$ cat config.mk
export PLATFORM = ihp-sg13g2
export DESIGN_NAME = fsm_launch_ctrl_flat
export DESIGN_NICKNAME = d
export VERILOG_FILES = /design/src/rtl/fsm_launch_ctrl_if.sv /design/src/rtl/fsm_launch_ctrl.sv /design/src/flat_wrapper.sv
export SDC_FILE = /design/constraint.sdc
export NUM_CORES = 1
export LEC_CHECK = 0
export BUFFER_PORTS_ARGS = -buffer_cell sg13g2_buf_2
export CORE_MARGIN = 35
export CORE_UTILIZATION = 56
export DETAILED_ROUTE_END_ITERATION = 10
export GPL_ROUTABILITY_DRIVEN = 0
export PLACE_DENSITY = 0.89
export SETUP_SLACK_MARGIN = 0.1
export SYNTH_ARGS = -nofsm -noshare
export SYNTH_HDL_FRONTEND = slang
export SYNTH_SLANG_ARGS = --single-unit
$ cat constraint.sdc
create_clock -name clk -period 1.43 [get_ports clk]
set_clock_uncertainty 0.1 [all_clocks]
set_input_delay 0.0715 -clock clk [delete_from_list [all_inputs] [get_ports clk]]
set_output_delay 0.0715 -clock clk [all_outputs]
set_load 0.01 [all_outputs]
$ cat src/rtl/fsm_launch_ctrl_if.sv
// Bundle of request, status and sequencer signals for fsm_launch_ctrl.
//   slave  : seen from the launcher (takes req/abort/clr_err and the sequencer's
//            done/state_in, drives start and the status/counter outputs)
//   master : seen from the requester / test environment (the reverse)
interface fsm_launch_ctrl_if #(
  parameter int PEND_W = 3,
  parameter int RUN_W  = 8
);
  logic              req;
  logic              abort;
  logic              clr_err;
  logic              done;
  logic [1:0]        state_in;
  logic              start;
  logic              busy;
  logic [PEND_W-1:0] pend_cnt;
  logic [RUN_W-1:0]  run_cnt;
  logic              err_timeout;
  logic              err_seq;
  logic              ovf;

  modport slave (
    input  req, abort, clr_err, done, state_in,
    output start, busy, pend_cnt, run_cnt, err_timeout, err_seq, ovf
  );

  modport master (
    output req, abort, clr_err, done, state_in,
    input  start, busy, pend_cnt, run_cnt, err_timeout, err_seq, ovf
  );
endinterface

$ cat src/rtl/fsm_launch_ctrl.sv
// Launcher for the 4-phase sequencer. Queues single-cycle run requests,
// holds the sequencer's level-sensitive start until done or a timeout, then
// forces a low gap so the sequencer's counter clears. Watches the sequencer
// state for backward steps and keeps run / error bookkeeping for software.
//
// Ports:
//   clk    : clock, rising edge
//   n_rst  : synchronous active-low reset
//   bus    : fsm_launch_ctrl_if.slave
//     req, abort, clr_err     : request / flush / sticky-error clear
//     done, state_in          : sequencer status
//     start, busy             : sequencer start (registered), RUN-or-GAP
//     pend_cnt, run_cnt       : queued requests, completed runs (wrapping)
//     err_timeout, err_seq, ovf : sticky error flags
module fsm_launch_ctrl #(
  parameter int PEND_W  = 3,
  parameter int TIMEOUT = 32,
  parameter int TMR_W   = 6,
  parameter int GAP_CYC = 2,
  parameter int RUN_W   = 8
) (
  input  logic              clk,
  input  logic              n_rst,
  fsm_launch_ctrl_if.slave  bus
);

  typedef enum logic [1:0] {
    IDLE = 2'd0,
    RUN  = 2'd1,
    GAP  = 2'd2
  } state_t;

  localparam int GAP_W = (GAP_CYC > 1) ? $clog2(GAP_CYC) : 1;

  localparam logic [PEND_W-1:0] PEND_MAX = '1;
  localparam logic [TMR_W-1:0]  TMR_LAST = TMR_W'(TIMEOUT - 1);
  localparam logic [GAP_W-1:0]  GAP_LAST = GAP_W'(GAP_CYC - 1);

  state_t            state, state_nxt;
  logic              start_q;
  logic [PEND_W-1:0] pend, pend_nxt;
  logic [TMR_W-1:0]  tmr, tmr_nxt;
  logic [GAP_W-1:0]  gap_cnt, gap_nxt;
  logic [1:0]        prev_state, prev_nxt;
  logic [RUN_W-1:0]  run_cnt, run_nxt;
  logic              err_timeout, err_seq, ovf;
  logic              launch;
  logic              eto_set, eseq_set, ovf_set;

  always_comb begin
    state_nxt = state;
    pend_nxt  = pend;
    tmr_nxt   = tmr;
    gap_nxt   = gap_cnt;
    prev_nxt  = prev_state;
    run_nxt   = run_cnt;
    launch    = 1'b0;
    eto_set   = 1'b0;
    eseq_set  = 1'b0;
    ovf_set   = 1'b0;

    case (state)
      IDLE: begin
        if (!bus.abort && (pend != '0 || bus.req)) begin
          launch    = 1'b1;
          state_nxt = RUN;
          tmr_nxt   = '0;
          prev_nxt  = '0;
        end
      end

      RUN: begin
        tmr_nxt  = tmr + 1'b1;
        prev_nxt = bus.state_in;
        // The sequencer only ever moves forward while start is held.
        if (bus.state_in < prev_state) eseq_set = 1'b1;

        if (bus.abort) begin
          state_nxt = GAP;
          gap_nxt   = '0;
        end else if (bus.done) begin
          state_nxt = GAP;
          gap_nxt   = '0;
          run_nxt   = run_cnt + 1'b1;
        end else if (tmr == TMR_LAST) begin
          state_nxt = GAP;
          gap_nxt   = '0;
          eto_set   = 1'b1;
        end
      end

      GAP: begin
        gap_nxt = gap_cnt + 1'b1;
        if (gap_cnt == GAP_LAST) state_nxt = IDLE;
      end

      default: state_nxt = IDLE;
    endcase

    // Request queue. Abort discards the queue and any same-cycle request.
    // A launch frees a slot in the same cycle, so a full queue only drops
    // a request when nothing launches.
    if (bus.abort) begin
      pend_nxt = '0;
    end else if (bus.req && !launch && pend == PEND_MAX) begin
      ovf_set = 1'b1;
    end else begin
      pend_nxt = pend + {{(PEND_W-1){1'b0}}, bus.req}
                      - {{(PEND_W-1){1'b0}}, launch};
    end
  end

  always_ff @(posedge clk) begin
    if (!n_rst) begin
      state       <= IDLE;
      start_q     <= 1'b0;
      pend        <= '0;
      tmr         <= '0;
      gap_cnt     <= '0;
      prev_state  <= '0;
      run_cnt     <= '0;
      err_timeout <= 1'b0;
      err_seq     <= 1'b0;
      ovf         <= 1'b0;
    end else begin
      state       <= state_nxt;
      start_q     <= (state_nxt == RUN);
      pend        <= pend_nxt;
      tmr         <= tmr_nxt;
      gap_cnt     <= gap_nxt;
      prev_state  <= prev_nxt;
      run_cnt     <= run_nxt;
      // A set event in the same cycle as clr_err wins.
      err_timeout <= eto_set  | (err_timeout & ~bus.clr_err);
      err_seq     <= eseq_set | (err_seq     & ~bus.clr_err);
      ovf         <= ovf_set  | (ovf         & ~bus.clr_err);
    end
  end

  assign bus.start       = start_q;
  assign bus.busy        = (state != IDLE);
  assign bus.pend_cnt    = pend;
  assign bus.run_cnt     = run_cnt;
  assign bus.err_timeout = err_timeout;
  assign bus.err_seq     = err_seq;
  assign bus.ovf         = ovf;

endmodule

$ cat src/flat_wrapper.sv
// flat-port wrapper written by rule: the top's interface ports become plain ports
module fsm_launch_ctrl_flat 
#(
  parameter int PEND_W  = 3,
  parameter int TIMEOUT = 32,
  parameter int TMR_W   = 6,
  parameter int GAP_CYC = 2,
  parameter int RUN_W   = 8
)
  (clk, n_rst, bus_req, bus_abort, bus_clr_err, bus_done, bus_state_in, bus_start, bus_busy, bus_pend_cnt, bus_run_cnt, bus_err_timeout, bus_err_seq, bus_ovf);
  fsm_launch_ctrl_if #(.PEND_W(PEND_W), .RUN_W(RUN_W)) bus_i ();
  input  logic clk;
  input  logic n_rst;
  input wire logic [$bits(bus_i.req)-1:0] bus_req;
  input wire logic [$bits(bus_i.abort)-1:0] bus_abort;
  input wire logic [$bits(bus_i.clr_err)-1:0] bus_clr_err;
  input wire logic [$bits(bus_i.done)-1:0] bus_done;
  input wire logic [$bits(bus_i.state_in)-1:0] bus_state_in;
  output wire logic [$bits(bus_i.start)-1:0] bus_start;
  output wire logic [$bits(bus_i.busy)-1:0] bus_busy;
  output wire logic [$bits(bus_i.pend_cnt)-1:0] bus_pend_cnt;
  output wire logic [$bits(bus_i.run_cnt)-1:0] bus_run_cnt;
  output wire logic [$bits(bus_i.err_timeout)-1:0] bus_err_timeout;
  output wire logic [$bits(bus_i.err_seq)-1:0] bus_err_seq;
  output wire logic [$bits(bus_i.ovf)-1:0] bus_ovf;
  assign bus_i.req = bus_req;
  assign bus_i.abort = bus_abort;
  assign bus_i.clr_err = bus_clr_err;
  assign bus_i.done = bus_done;
  assign bus_i.state_in = bus_state_in;
  assign bus_start = bus_i.start;
  assign bus_busy = bus_i.busy;
  assign bus_pend_cnt = bus_i.pend_cnt;
  assign bus_run_cnt = bus_i.run_cnt;
  assign bus_err_timeout = bus_i.err_timeout;
  assign bus_err_seq = bus_i.err_seq;
  assign bus_ovf = bus_i.ovf;
  fsm_launch_ctrl #(.PEND_W(PEND_W), .TIMEOUT(TIMEOUT), .TMR_W(TMR_W), .GAP_CYC(GAP_CYC), .RUN_W(RUN_W)) u_core (.clk(clk), .n_rst(n_rst), .bus(bus_i));
endmodule
==> flow_metrics.py, run 1 <==
metrics = {
    "drt": {
        "post_drt_wl_per_cell_um": 22.4,
        "drt_iter0_markers": 88,
        "vias_per_cell": 5.62,
        "drc": 0,
        "num_vias": 1208,
        "final_antenna_net_count": 0,
        "drt_wl_total_mm": 4.81,
        "dr.pass1.iters": 4,
    },
    "worst_setup_path": {
        "worstSetupPathType": "reg -> reg",
        "crit_path_cell_trace": "buf_1, or3_2, nand2_1, a221oi_1, a21oi_1",
        "cp.arrival_ns": 1.18,
        "critPathRequiredTime_ns": 1.42,
        "cp-end-kind": "register",
        "cp_slowest_cell": "dfrbpq_1",
        "path_max_fanout": 6,
        "setup.worst_path.start_class": "register",
        "cpPeakStageDelay_ns": 0.26,
    },
    "global_route": {
        "grt_usage_pct": 3.34,
        "grt_pass1_wl_mm": 7.47,
        "antenna_found_initial": 0,
        "grt_max_degree": 9,
        "grt.overflow.total": 0,
        "grt_pass1_vias": 1167,
    },
    "run_status": {
        "outcome": "completed",
    },
    "sta": {
        "drv_fanout": 0,
        "drv_slew": 0,
        "tns_ns": 0,
        "slew_headroom_pct": 90.8,
        "worst_pin_slew_ns": 0.231,
        "setup_ws_ns": 0.239,
        "final.period_utilization_pct": 83.3,
        "max_freq_ghz": 0.840,
        "setup_viol": 0,
        "grt_setup_unrepaired": "false",
        "hold_viol_final": 0,
        "fin_crit_ns": 1.19,
    },
    "hold_path": {
        "hold_path_class": "in -> reg",
    },
    "pwr": {
        "swShare_pct": 16.5,
        "leakagePower_uw": 0.0960,
        "p_comb_share_pct": 7.5,
        "clkPwrFrac_pct": 17.4,
        "power_uw": 1280,
        "p_int_uw": 1070,
        "p_seq_share_pct": 75.1,
        "peakVddDrop_v": 0.00290,
        "power.switching_uw": 210,
        "p_per_area_nw_per_um2": 422,
    },
    "layout": {
        "final_common_cell": "buf_2",
        "fillers": 200,
        "layout-drive-gt1-share_pct": 17.2,
        "antenna_cells": 0,
        "nNetsFinal": 222,
        "mostFrequentLayoutCells": "28 x buf_2, 25 x dfrbpq_1, 25 x tiehi, 14 x nor2_1, 13 x o21ai_1",
        "synthToLayoutAreaGrowth_pct": 18.2,
    },
    "floorplan": {
        "num_rows": 17,
        "dieArea_um2": 18900,
        "initial_utilization_pct": 59.2,
        "die_h_um": 138,
        "ioPinCount": 24,
        "core_area_um2": 4320,
        "n_tap_cell": 0,
        "die_w_um": 138,
    },
    "synth": {
        "yosysWarningCount": 1,
        "yosysSeqAreaShare_pct": 47.9,
        "synth_cell_types": 32,
        "synth_area_per_cell_um2": 16.7,
        "ys_seq_elements": 25,
        "synthCells": 153,
        "netlist_area_um2": 2560,
    },
    "placed_design": {
        "dp_worst_setup_slack_ns": 0.303,
        "port_buffers": 23,
        "hpwl_mm": 3.80,
    },
    "cts": {
        "clock-sinks": 25,
        "path_clk_slew_ns": 0.08,
        "cts_buffers": 5,
        "cts_tree": "built",
        "clock_latency_ns": 0.20,
        "cts_resized": 0,
        "cts_buffer_depth": 2,
        "htree_levels": 2,
        "clock-root-buffer": "buf_2",
    },
    "run": {
        "maxCapViolations": 0,
    },
}
[power by group through the flow]
stage	sequential [µW]	clock [µW]	combinational, µW
2_1_floorplan	977	0	66.6
3_5_place_dp	977	0	84.7
4_1_cts	956	231	92.1
5_1_grt	954	257	104
3_3_place_gp	977	0	81.7
6_report	958	222	95.7
[metal layers]
| metal | vias up | wire length, µm | global-route usage [%] |
|---|---|---|---|
| Metal3 | 42 | 1820 | 4.70 |
| Metal2 | 522 | 2840 | 9.13 |
| Metal4 | 0 | 153 | 0 |
| Metal1 | 644 | - | - |
| Metal5 | - | 0 | 0 |
[state kept, by name, summed over array words and instances (netlist names), 2 cells and up]
signal and count:
u_core.tmr 6, u_core.bus.pend_cnt 3, u_core.bus.run_cnt 8, u_core.prev_state 2
[what timing repair did]
| action | in CTS | in global routing |
|---|---|---|
| setup buffers | 0 | 0 |
| hold endpoints to repair | 5 | 1 |
| hold buffers | 4 | 1 |
| endpoints found under the setup margin | 0 | 0 |
[through the flow]
stage | std cells | instance area (µm²) | utilization, % | hold WS [ns]
after floorplan | 177 | 2730 | - | 0.0702
after global placement | 202 | 2880 | 66.7 | 0.143
after detailed placement | 202 | 2880 | 66.7 | 0.154
after CTS | 214 | 3010 | 69.6 | 0.00355
after global routing | 215 | 3020 | 70.0 | 0.0862
final | 215 | 3020 | 70.0 | 0.0922
[area by class of cell]
cell class	instances	area, µm²	area share [%]
clock buffers	5	45.4	1.50
clock inverters	3	16.3	0.540
inverters	7	38.1	1.26
multi-input cells	116	1180	39.1
flip-flops and latches	25	1220	40.5
tie cells	25	181	6.00
repair buffers	34	334	11.0
[worst max-delay path, delay by kind of cell, from the launching register on]
family	cells	cell delay, ns
buffers and inverters	1	0.16
DFF	1	0.26
and+or+nand+nor	2	0.28
AOI/OAI and AO/OA	2	0.29
[cell usage after synthesis]
cell type,instances,area (µm²)
a21o_1,6,76.2
a21oi_1,9,81.6
a221oi_1,1,14.5
a22oi_1,2,21.7
and2_1,4,36.3
and3_1,1,12.7
and4_1,2,29.0
buf_1,2,14.5
buf_16,2,90.7
dfrbpq_1,25,1220
inv_1,7,38.1
mux2_1,2,36.3
nand2_1,12,87.1
nand2b_1,5,45.4
nand2b_2,1,14.5
nand3_1,9,81.6
nand3b_1,1,12.7
nand4_1,2,21.8
nor2_1,14,102
nor2_2,1,10.9
nor2b_1,7,63.5
nor2b_2,2,25.4
nor3_1,6,54.4
nor4_1,2,21.8
nor4_2,3,65.3
o21ai_1,13,118
or2_1,1,9.07
or2_2,1,10.9
or3_2,1,14.5
tiehi,1,7.26
xnor2_1,4,58.1
xor2_1,4,58.1
[path summary, 6_finish.rpt]
kind | from | depth (start not counted) | slack [ns] | to
max | u_core.bus.start | 5 | 0.24 | u_core.bus.pend_cnt[0]
min | bus_req | 4 | 0.09 | u_core.bus.ovf
max reg2reg | u_core.bus.start | 5 | 0.24 | u_core.bus.pend_cnt[0]
min reg2reg | u_core.prev_state[0] | 2 | 0.22 | u_core.prev_state[0]
[cell families (layout without fill, tap and decap cells)]
logic type,count (synthesis),count (layout),synth area share (%)
buf+inv,11,49,5.60
other cells,1,25,0.284
mux,2,2,1.42
simple gates,75,75,28.1
xor+xnor,8,8,4.54
flops,25,25,47.9
compound gates,31,31,12.2
(Power assumes the default switching activity.)
==> run 2, diff against run 1 <==
- ABC_AREA: unset -> 1
- CORE_UTILIZATION: 56 -> 49
- PLACE_DENSITY: 0.89 -> 0.84
- clock period: 1.43 -> 1 ns (I/O delays scaled with it)
==> flow_metrics.py, run 2 <==
metrics = {
    "synth": {
        "yosys.area_share.simple_pct": 30.7,
        "synth.most_common_cell": "dfrbpq_1",
        "ys_top_cells_by_area": "dfrbpq_1 53%, nor2_1 7.3%, nand2_1 7.0%",
        "synth_comb_area_leader": "simple AND/OR/NAND/NOR gates",
        "synth_top_area_cell": "dfrbpq_1",
        "synth.area.mux_share_pct": 0,
        "synthXorXnorAreaFrac_pct": 1.27,
        "yosysWarningCount": 1,
        "netlist_area_um2": 2290,
        "synth_top_area_share_pct": 53.4,
        "ys_seq_elements": 25,
        "synth_compound_area_share_pct": 8.85,
        "ys_top_cells_by_count": "25 x dfrbpq_1, 23 x nor2_1, 22 x nand2_1",
        "yosysSeqAreaShare_pct": 53.4,
        "synth_flop_cell": "dfrbpq_1",
        "synth_area_per_cell_um2": 15.0,
        "synth_cell_types": 24,
        "synthCells": 153,
    },
    "run_status": {
        "outcome": "finished, violations left",
        "violations": "negative setup slack",
    },
    "sta": {
        "hold_viol_final": 0,
        "drv_slew": 0,
        "tns_ns": -5.85,
        "drv_fanout": 0,
        "worst_pin_slew_ns": 0.270,
        "fin_crit_ns": 1.39,
        "grt_setup_unrepaired": "true",
        "max_freq_ghz": 0.719,
        "slew_headroom_pct": 89.2,
        "setup_viol": 24,
        "final.period_utilization_pct": 139,
        "setup_ws_ns": -0.390,
    },
    "floorplan": {
        "core_area_um2": 4380,
        "initial_utilization_pct": 52.4,
        "die_w_um": 138,
        "die_h_um": 138,
        "num_rows": 17,
        "dieArea_um2": 19200,
        "ioPinCount": 24,
        "n_tap_cell": 0,
    },
    "worst_setup_path": {
        "setup.worst_path.start_class": "register",
        "critPathBufInv": 2,
        "r2r_slack_ns": -0.39,
        "reg2reg_from": "u_core.bus.start",
        "critPathTopFamily": "simple AND/OR/NAND/NOR gates",
        "endpoint": "u_core.bus.run_cnt[6]",
        "cp_num_cells": 12,
        "cp.arrival_ns": 1.37,
        "cp-startpoint": "u_core.bus.start",
        "crit_path_cell_trace": "inv_2, nor2_2, nand3_1, nor2b_2, nand2_2, nor2b_2, nand2_2, nor2b_2, nand2_2, inv_2, nor2_2, nor3_2",
        "worstRegToRegCells": 12,
        "cpPeakStageDelay_ns": 0.22,
        "cp-end-kind": "register",
        "cp_slowest_cell": "dfrbpq_2",
        "rr_endpoint": "u_core.bus.run_cnt[6]",
        "worstSetupPathType": "reg -> reg",
        "critPathRequiredTime_ns": 0.98,
        "path_max_fanout": 3,
    },
    "pwr": {
        "p_int_uw": 1710,
        "leakagePower_uw": 0.0746,
        "clkPwrFrac_pct": 15.2,
        "p_seq_share_pct": 63.9,
        "p_comb_share_pct": 20.8,
        "peakVddDrop_v": 0.00621,
        "power.switching_uw": 499,
        "p_per_area_nw_per_um2": 590,
        "swShare_pct": 22.6,
    },
    "drt": {
        "vias_per_cell": 5.72,
        "drt_wl_total_mm": 7.90,
        "final_antenna_net_count": 0,
        "dr.pass1.iters": 4,
        "drt_iter0_markers": 107,
        "num_vias": 1648,
        "post_drt_wl_per_cell_um": 27.4,
        "drc": 0,
    },
    "layout": {
        "layoutNonFillerInstCount": 288,
        "final_common_cell": "buf_1",
        "top_register": "u_core.bus.run_cnt",
        "mostFrequentLayoutCells": "62 x buf_1, 37 x buf_2, 25 x tiehi, 18 x nand2_2",
        "synthToLayoutAreaGrowth_pct": 63.0,
        "largest_reg_flops": 8,
        "antenna_cells": 0,
        "nNetsFinal": 295,
        "fillers": 134,
        "layout-drive-gt1-share_pct": 39.6,
    },
    "cts": {
        "htree_levels": 2,
        "cts_buffer_depth": 2,
        "clock_latency_ns": 0.21,
        "path_clk_slew_ns": 0.07,
        "cts_tree": "built",
        "cts_buffers": 5,
        "clock-sinks": 25,
        "clock-root-buffer": "buf_2",
    },
    "global_route": {
        "use_metal2_pct": 12.7,
        "grt.overflow.total": 0,
        "top_usage_layer": "Metal2",
        "grt_max_degree": 9,
        "grt_pass1_wl_mm": 10.0,
        "metal3_usage_pct": 5.48,
        "grt_use_metal4_pct": 0.846,
        "grt_usage_pct": 4.54,
        "antenna_found_initial": 0,
        "grt_pass1_vias": 1507,
    },
    "placed_design": {
        "hpwl_mm": 4.19,
        "port_buffers": 23,
        "dp_cells": 242,
    },
    "run": {
        "maxCapViolations": 0,
    },
    "hold_path": {
        "hold_path_class": "in -> reg",
    },
}
run 2: cell count changes after synthesis, moves of 3 or more:
| cell | change |
|---|---|
| a21o_1 | -6 |
| and2_1 | -4 |
| inv_1 | +12 |
| nand2_1 | +10 |
| nand2_2 | +3 |
| nand3_1 | -3 |
| nor2_1 | +9 |
| nor2b_1 | -5 |
| nor3_1 | +5 |
| nor4_2 | -3 |
| o21ai_1 | -8 |
| xor2_1 | -4 |
run 2: worst min path at each step:
| stage | from | endpoint | slack (ns) | cells past startpoint |
|---|---|---|---|---|
| global route | bus_req | u_core.bus.pend_cnt[0] | 0.06 | 5 |
| finish | bus_done | u_core.bus.err_timeout | 0.07 | 5 |
| CTS | bus_req | u_core.bus.pend_cnt[0] | 0.02 | 5 |
| floorplan | n_rst | u_core.tmr[0] | 0.04 | 2 |
| detailed placement | n_rst | u_core.tmr[0] | 0.14 | 3 |
| global placement | n_rst | u_core.tmr[0] | 0.14 | 3 |
run 2: tightest hold or removal path, delay by kind of cell:
| family | cells | cell delay [ns] |
|---|---|---|
| compound gates | 1 | 0.08 |
| buf+inv | 2 | 0.14 |
| simple gates | 2 | 0.09 |
run 2: area by class of cell:
class                      instances  area (µm²)  area share [%]
sequential                        25        1240            33.2
multi-input combinational        105        1160            30.9
timing repair buffer             104         947            25.3
tie                               25         181            4.85
inverter                          21         151            4.03
clock buffer                       5        45.4            1.21
clock inverter                     3        16.3           0.437
run 2: timing repair:
action	CTS	global route
hold buffers	4	0
gates resized for setup	32	37
setup endpoints to repair	26	26
hold endpoints to repair	8	0
setup buffers	27	7
pin swaps	16	16
run 2: through the flow:
stage / hold WS (ns) / worst slack [ns] / instance area (µm²) / utilization (%) / total power, µW
after floorplan: 0.0371 / -0.244 / 2520 / - / 1570
after global placement: 0.137 / -0.177 / 3030 / 69.2 / 1670
after detailed placement: 0.141 / -0.266 / 3030 / 69.2 / 1690
after CTS: 0.0203 / -0.169 / 3470 / 79.3 / 2080
after global routing: 0.0648 / -0.467 / 3740 / 85.3 / 2260
final: 0.0715 / -0.390 / 3740 / 85.3 / 2210
run 2: kinds of logic (layout without fill, tap and decap cells):
logic type | count (synthesis) | in the layout
and+or+nand+nor | 82 | 82
other | 1 | 25
xor gates and xnor gates | 2 | 2
buffers and inverters | 22 | 133
AOI/OAI and AO/OA | 21 | 21
DFF | 25 | 25
run 2: power groups by stage:
stage / clock, µW / combinational [µW] / sequential (µW)
6_report: 336 / 460 / 1410
3_5_place_dp: 0 / 261 / 1430
3_3_place_gp: 0 / 244 / 1430
4_1_cts: 338 / 342 / 1400
5_1_grt: 370 / 486 / 1410
2_1_floorplan: 0 / 131 / 1440
run 2: routing by layer:
| layer | up-vias | part of all wire (%) | wire [µm] |
|---|---|---|---|
| Metal1 | 764 | - | - |
| Metal2 | 728 | 53 | 4180 |
| Metal3 | 154 | 31 | 2440 |
| Metal4 | 2 | 16 | 1270 |
| Metal5 | - | 0.22 | 17 |
==> run 3, diff against run 2 <==
- CORE_MARGIN: 35 -> 20
- CORE_UTILIZATION: 49 -> 55
- PLACE_DENSITY: 0.84 -> 0.88
- clock period: 1 -> 1.29 ns (I/O delays scaled with it)
==> flow_metrics.py, run 3 (synthesized netlist as in run 2, its figures left out) <==
metrics = {
    "run_status": {
        "outcome": "completed",
    },
    "sta": {
        "drv_fanout": 0,
        "hold_viol_final": 0,
        "slew_headroom_pct": 92.9,
        "hold_ws_ns": 0.00374,
        "max_freq_ghz": 0.790,
        "drv_slew": 0,
        "setup_ws_ns": 0.0240,
        "grt_setup_unrepaired": "true",
        "fin_crit_ns": 1.27,
        "final.period_utilization_pct": 98.1,
        "setup_viol": 0,
        "worst_pin_slew_ns": 0.177,
    },
    "global_route": {
        "antenna_found_initial": 0,
        "grt_pass1_vias": 1094,
        "grt_usage_pct": 5.56,
        "grt_max_degree": 9,
        "grt.overflow.total": 0,
        "use_metal2_pct": 15.7,
        "top_usage_layer": "Metal2",
        "grt_pass1_wl_mm": 6.73,
        "grt_use_metal4_pct": 0,
        "metal3_usage_pct": 7.64,
    },
    "drt": {
        "dr.pass1.iters": 4,
        "wl_metal4_um": 123,
        "drc": 0,
        "drt-metal2-wl_mm": 2.56,
        "final_antenna_net_count": 0,
        "post_drt_wl_per_cell_um": 18.5,
        "dr_wl_metal3_mm": 1.66,
        "vias_per_cell": 5.09,
        "num_vias": 1190,
        "drt_iter0_markers": 79,
        "drt_wl_total_mm": 4.34,
    },
    "worst_setup_path": {
        "path_max_fanout": 3,
        "cp.arrival_ns": 1.24,
        "setup.worst_path.start_class": "register",
        "worstSetupPathType": "reg -> reg",
        "r2r_slack_ns": 0.02,
        "critPathRequiredTime_ns": 1.26,
        "cp-end-kind": "register",
    },
    "floorplan": {
        "initial_utilization_pct": 59.0,
        "die_w_um": 105,
        "n_tap_cell": 0,
        "core_area_um2": 3890,
        "dieArea_um2": 10900,
        "ioPinCount": 24,
        "die_h_um": 105,
        "num_rows": 16,
    },
    "layout": {
        "layout-drive-gt1-share_pct": 25.6,
        "fillers": 155,
        "final_common_cell": "buf_2",
        "mostFrequentLayoutCells": "30 x buf_2, 25 x tiehi, 22 x buf_1, 21 x inv_1",
        "antenna_cells": 0,
        "top_register": "u_core.bus.run_cnt",
        "nNetsFinal": 241,
        "largest_reg_flops": 8,
        "synthToLayoutAreaGrowth_pct": 31.5,
    },
    "run": {
        "maxCapViolations": 0,
    },
    "pwr": {
        "peakVddDrop_v": 0.00533,
        "clkPwrFrac_pct": 16.2,
        "swShare_pct": 19.3,
        "leakagePower_uw": 0.0730,
        "power.switching_uw": 297,
        "p_int_uw": 1240,
        "p_per_area_nw_per_um2": 510,
        "p_comb_share_pct": 12.7,
        "power_uw": 1540,
        "p_seq_share_pct": 71.1,
    },
    "placed_design": {
        "port_buffers": 23,
        "dp_worst_setup_slack_ns": 0.0190,
        "hpwl_mm": 3.33,
    },
    "cts": {
        "path_clk_slew_ns": 0.08,
        "htree_levels": 2,
        "cts_buffer_depth": 2,
        "clock-sinks": 25,
        "cts_tree": "built",
        "cts_buffers": 5,
        "clock_latency_ns": 0.20,
        "clock-root-buffer": "buf_2",
    },
    "hold_path": {
        "hold_path_class": "in -> reg",
    },
}
-- run 3: path summary, 6_finish.rpt --
| path | from | to | cells after the start |
|---|---|---|---|
| max reg2reg | u_core.bus.start | u_core.bus.run_cnt[6] | 12 |
| min reg2reg | u_core.tmr[0] | u_core.tmr[0] | 1 |
| min | bus_done | u_core.bus.err_timeout | 4 |
| max | u_core.bus.start | u_core.bus.run_cnt[6] | 12 |
-- run 3: what timing repair did --
action,in CTS,in global routing
setup buffers,1,17
hold buffers,3,0
gates resized for setup,5,14
pin swaps,2,7
setup endpoints to repair,12,18
endpoints found under the hold margin,6,0
-- run 3: per-stage QoR --
step	util, %	instances	TNS, ns	instance area, µm²
after floorplan	-	177	0	2470
after global placement	69.9	205	0	2720
after detailed placement	69.9	205	0	2720
after CTS	73.3	217	0	2850
after global routing	77.5	234	-0.180	3020
final	77.5	234	0	3020
-- run 3: critical path, stage by stage, from the launching register on --
cell,delay (ns)
dfrbpq_2,0.23
inv_2,0.04
nor2_2,0.05
nand3_1,0.11
nor2b_2,0.10
nand2_2,0.07
nor2b_2,0.09
nand2_2,0.07
nor2b_2,0.07
nand2_2,0.06
inv_2,0.04
nor2_2,0.03
nor3_2,0.08
-- run 3: power groups by stage --
stage / registers [µW] / clock network, µW / logic (µW)
after floorplan: 1110 / 0 / 98.0
after global placement: 1110 / 0 / 149
after detailed placement: 1110 / 0 / 156
after CTS: 1090 / 259 / 166
after global routing: 1090 / 282 / 218
final: 1090 / 250 / 195
-- run 3: metal layers --
layer / part of all wire [%] / vias to the layer above
Metal1: - / 655
Metal2: 59 / 501
Metal3: 38 / 34
Metal4: 2.8 / 0
Metal5: 0 / -
-- run 3: final cells by class --
| class | instances | area [µm²] | area share [%] |
|---|---|---|---|
| Clock buffer | 5 | 45.4 | 1.50 |
| Multi-Input combinational cell | 105 | 980 | 32.5 |
| Inverter | 21 | 120 | 3.97 |
| Sequential cell | 25 | 1240 | 41.0 |
| Timing Repair Buffer | 50 | 435 | 14.4 |
| Tie cell | 25 | 181 | 6.02 |
| Clock inverter | 3 | 16.3 | 0.542 |
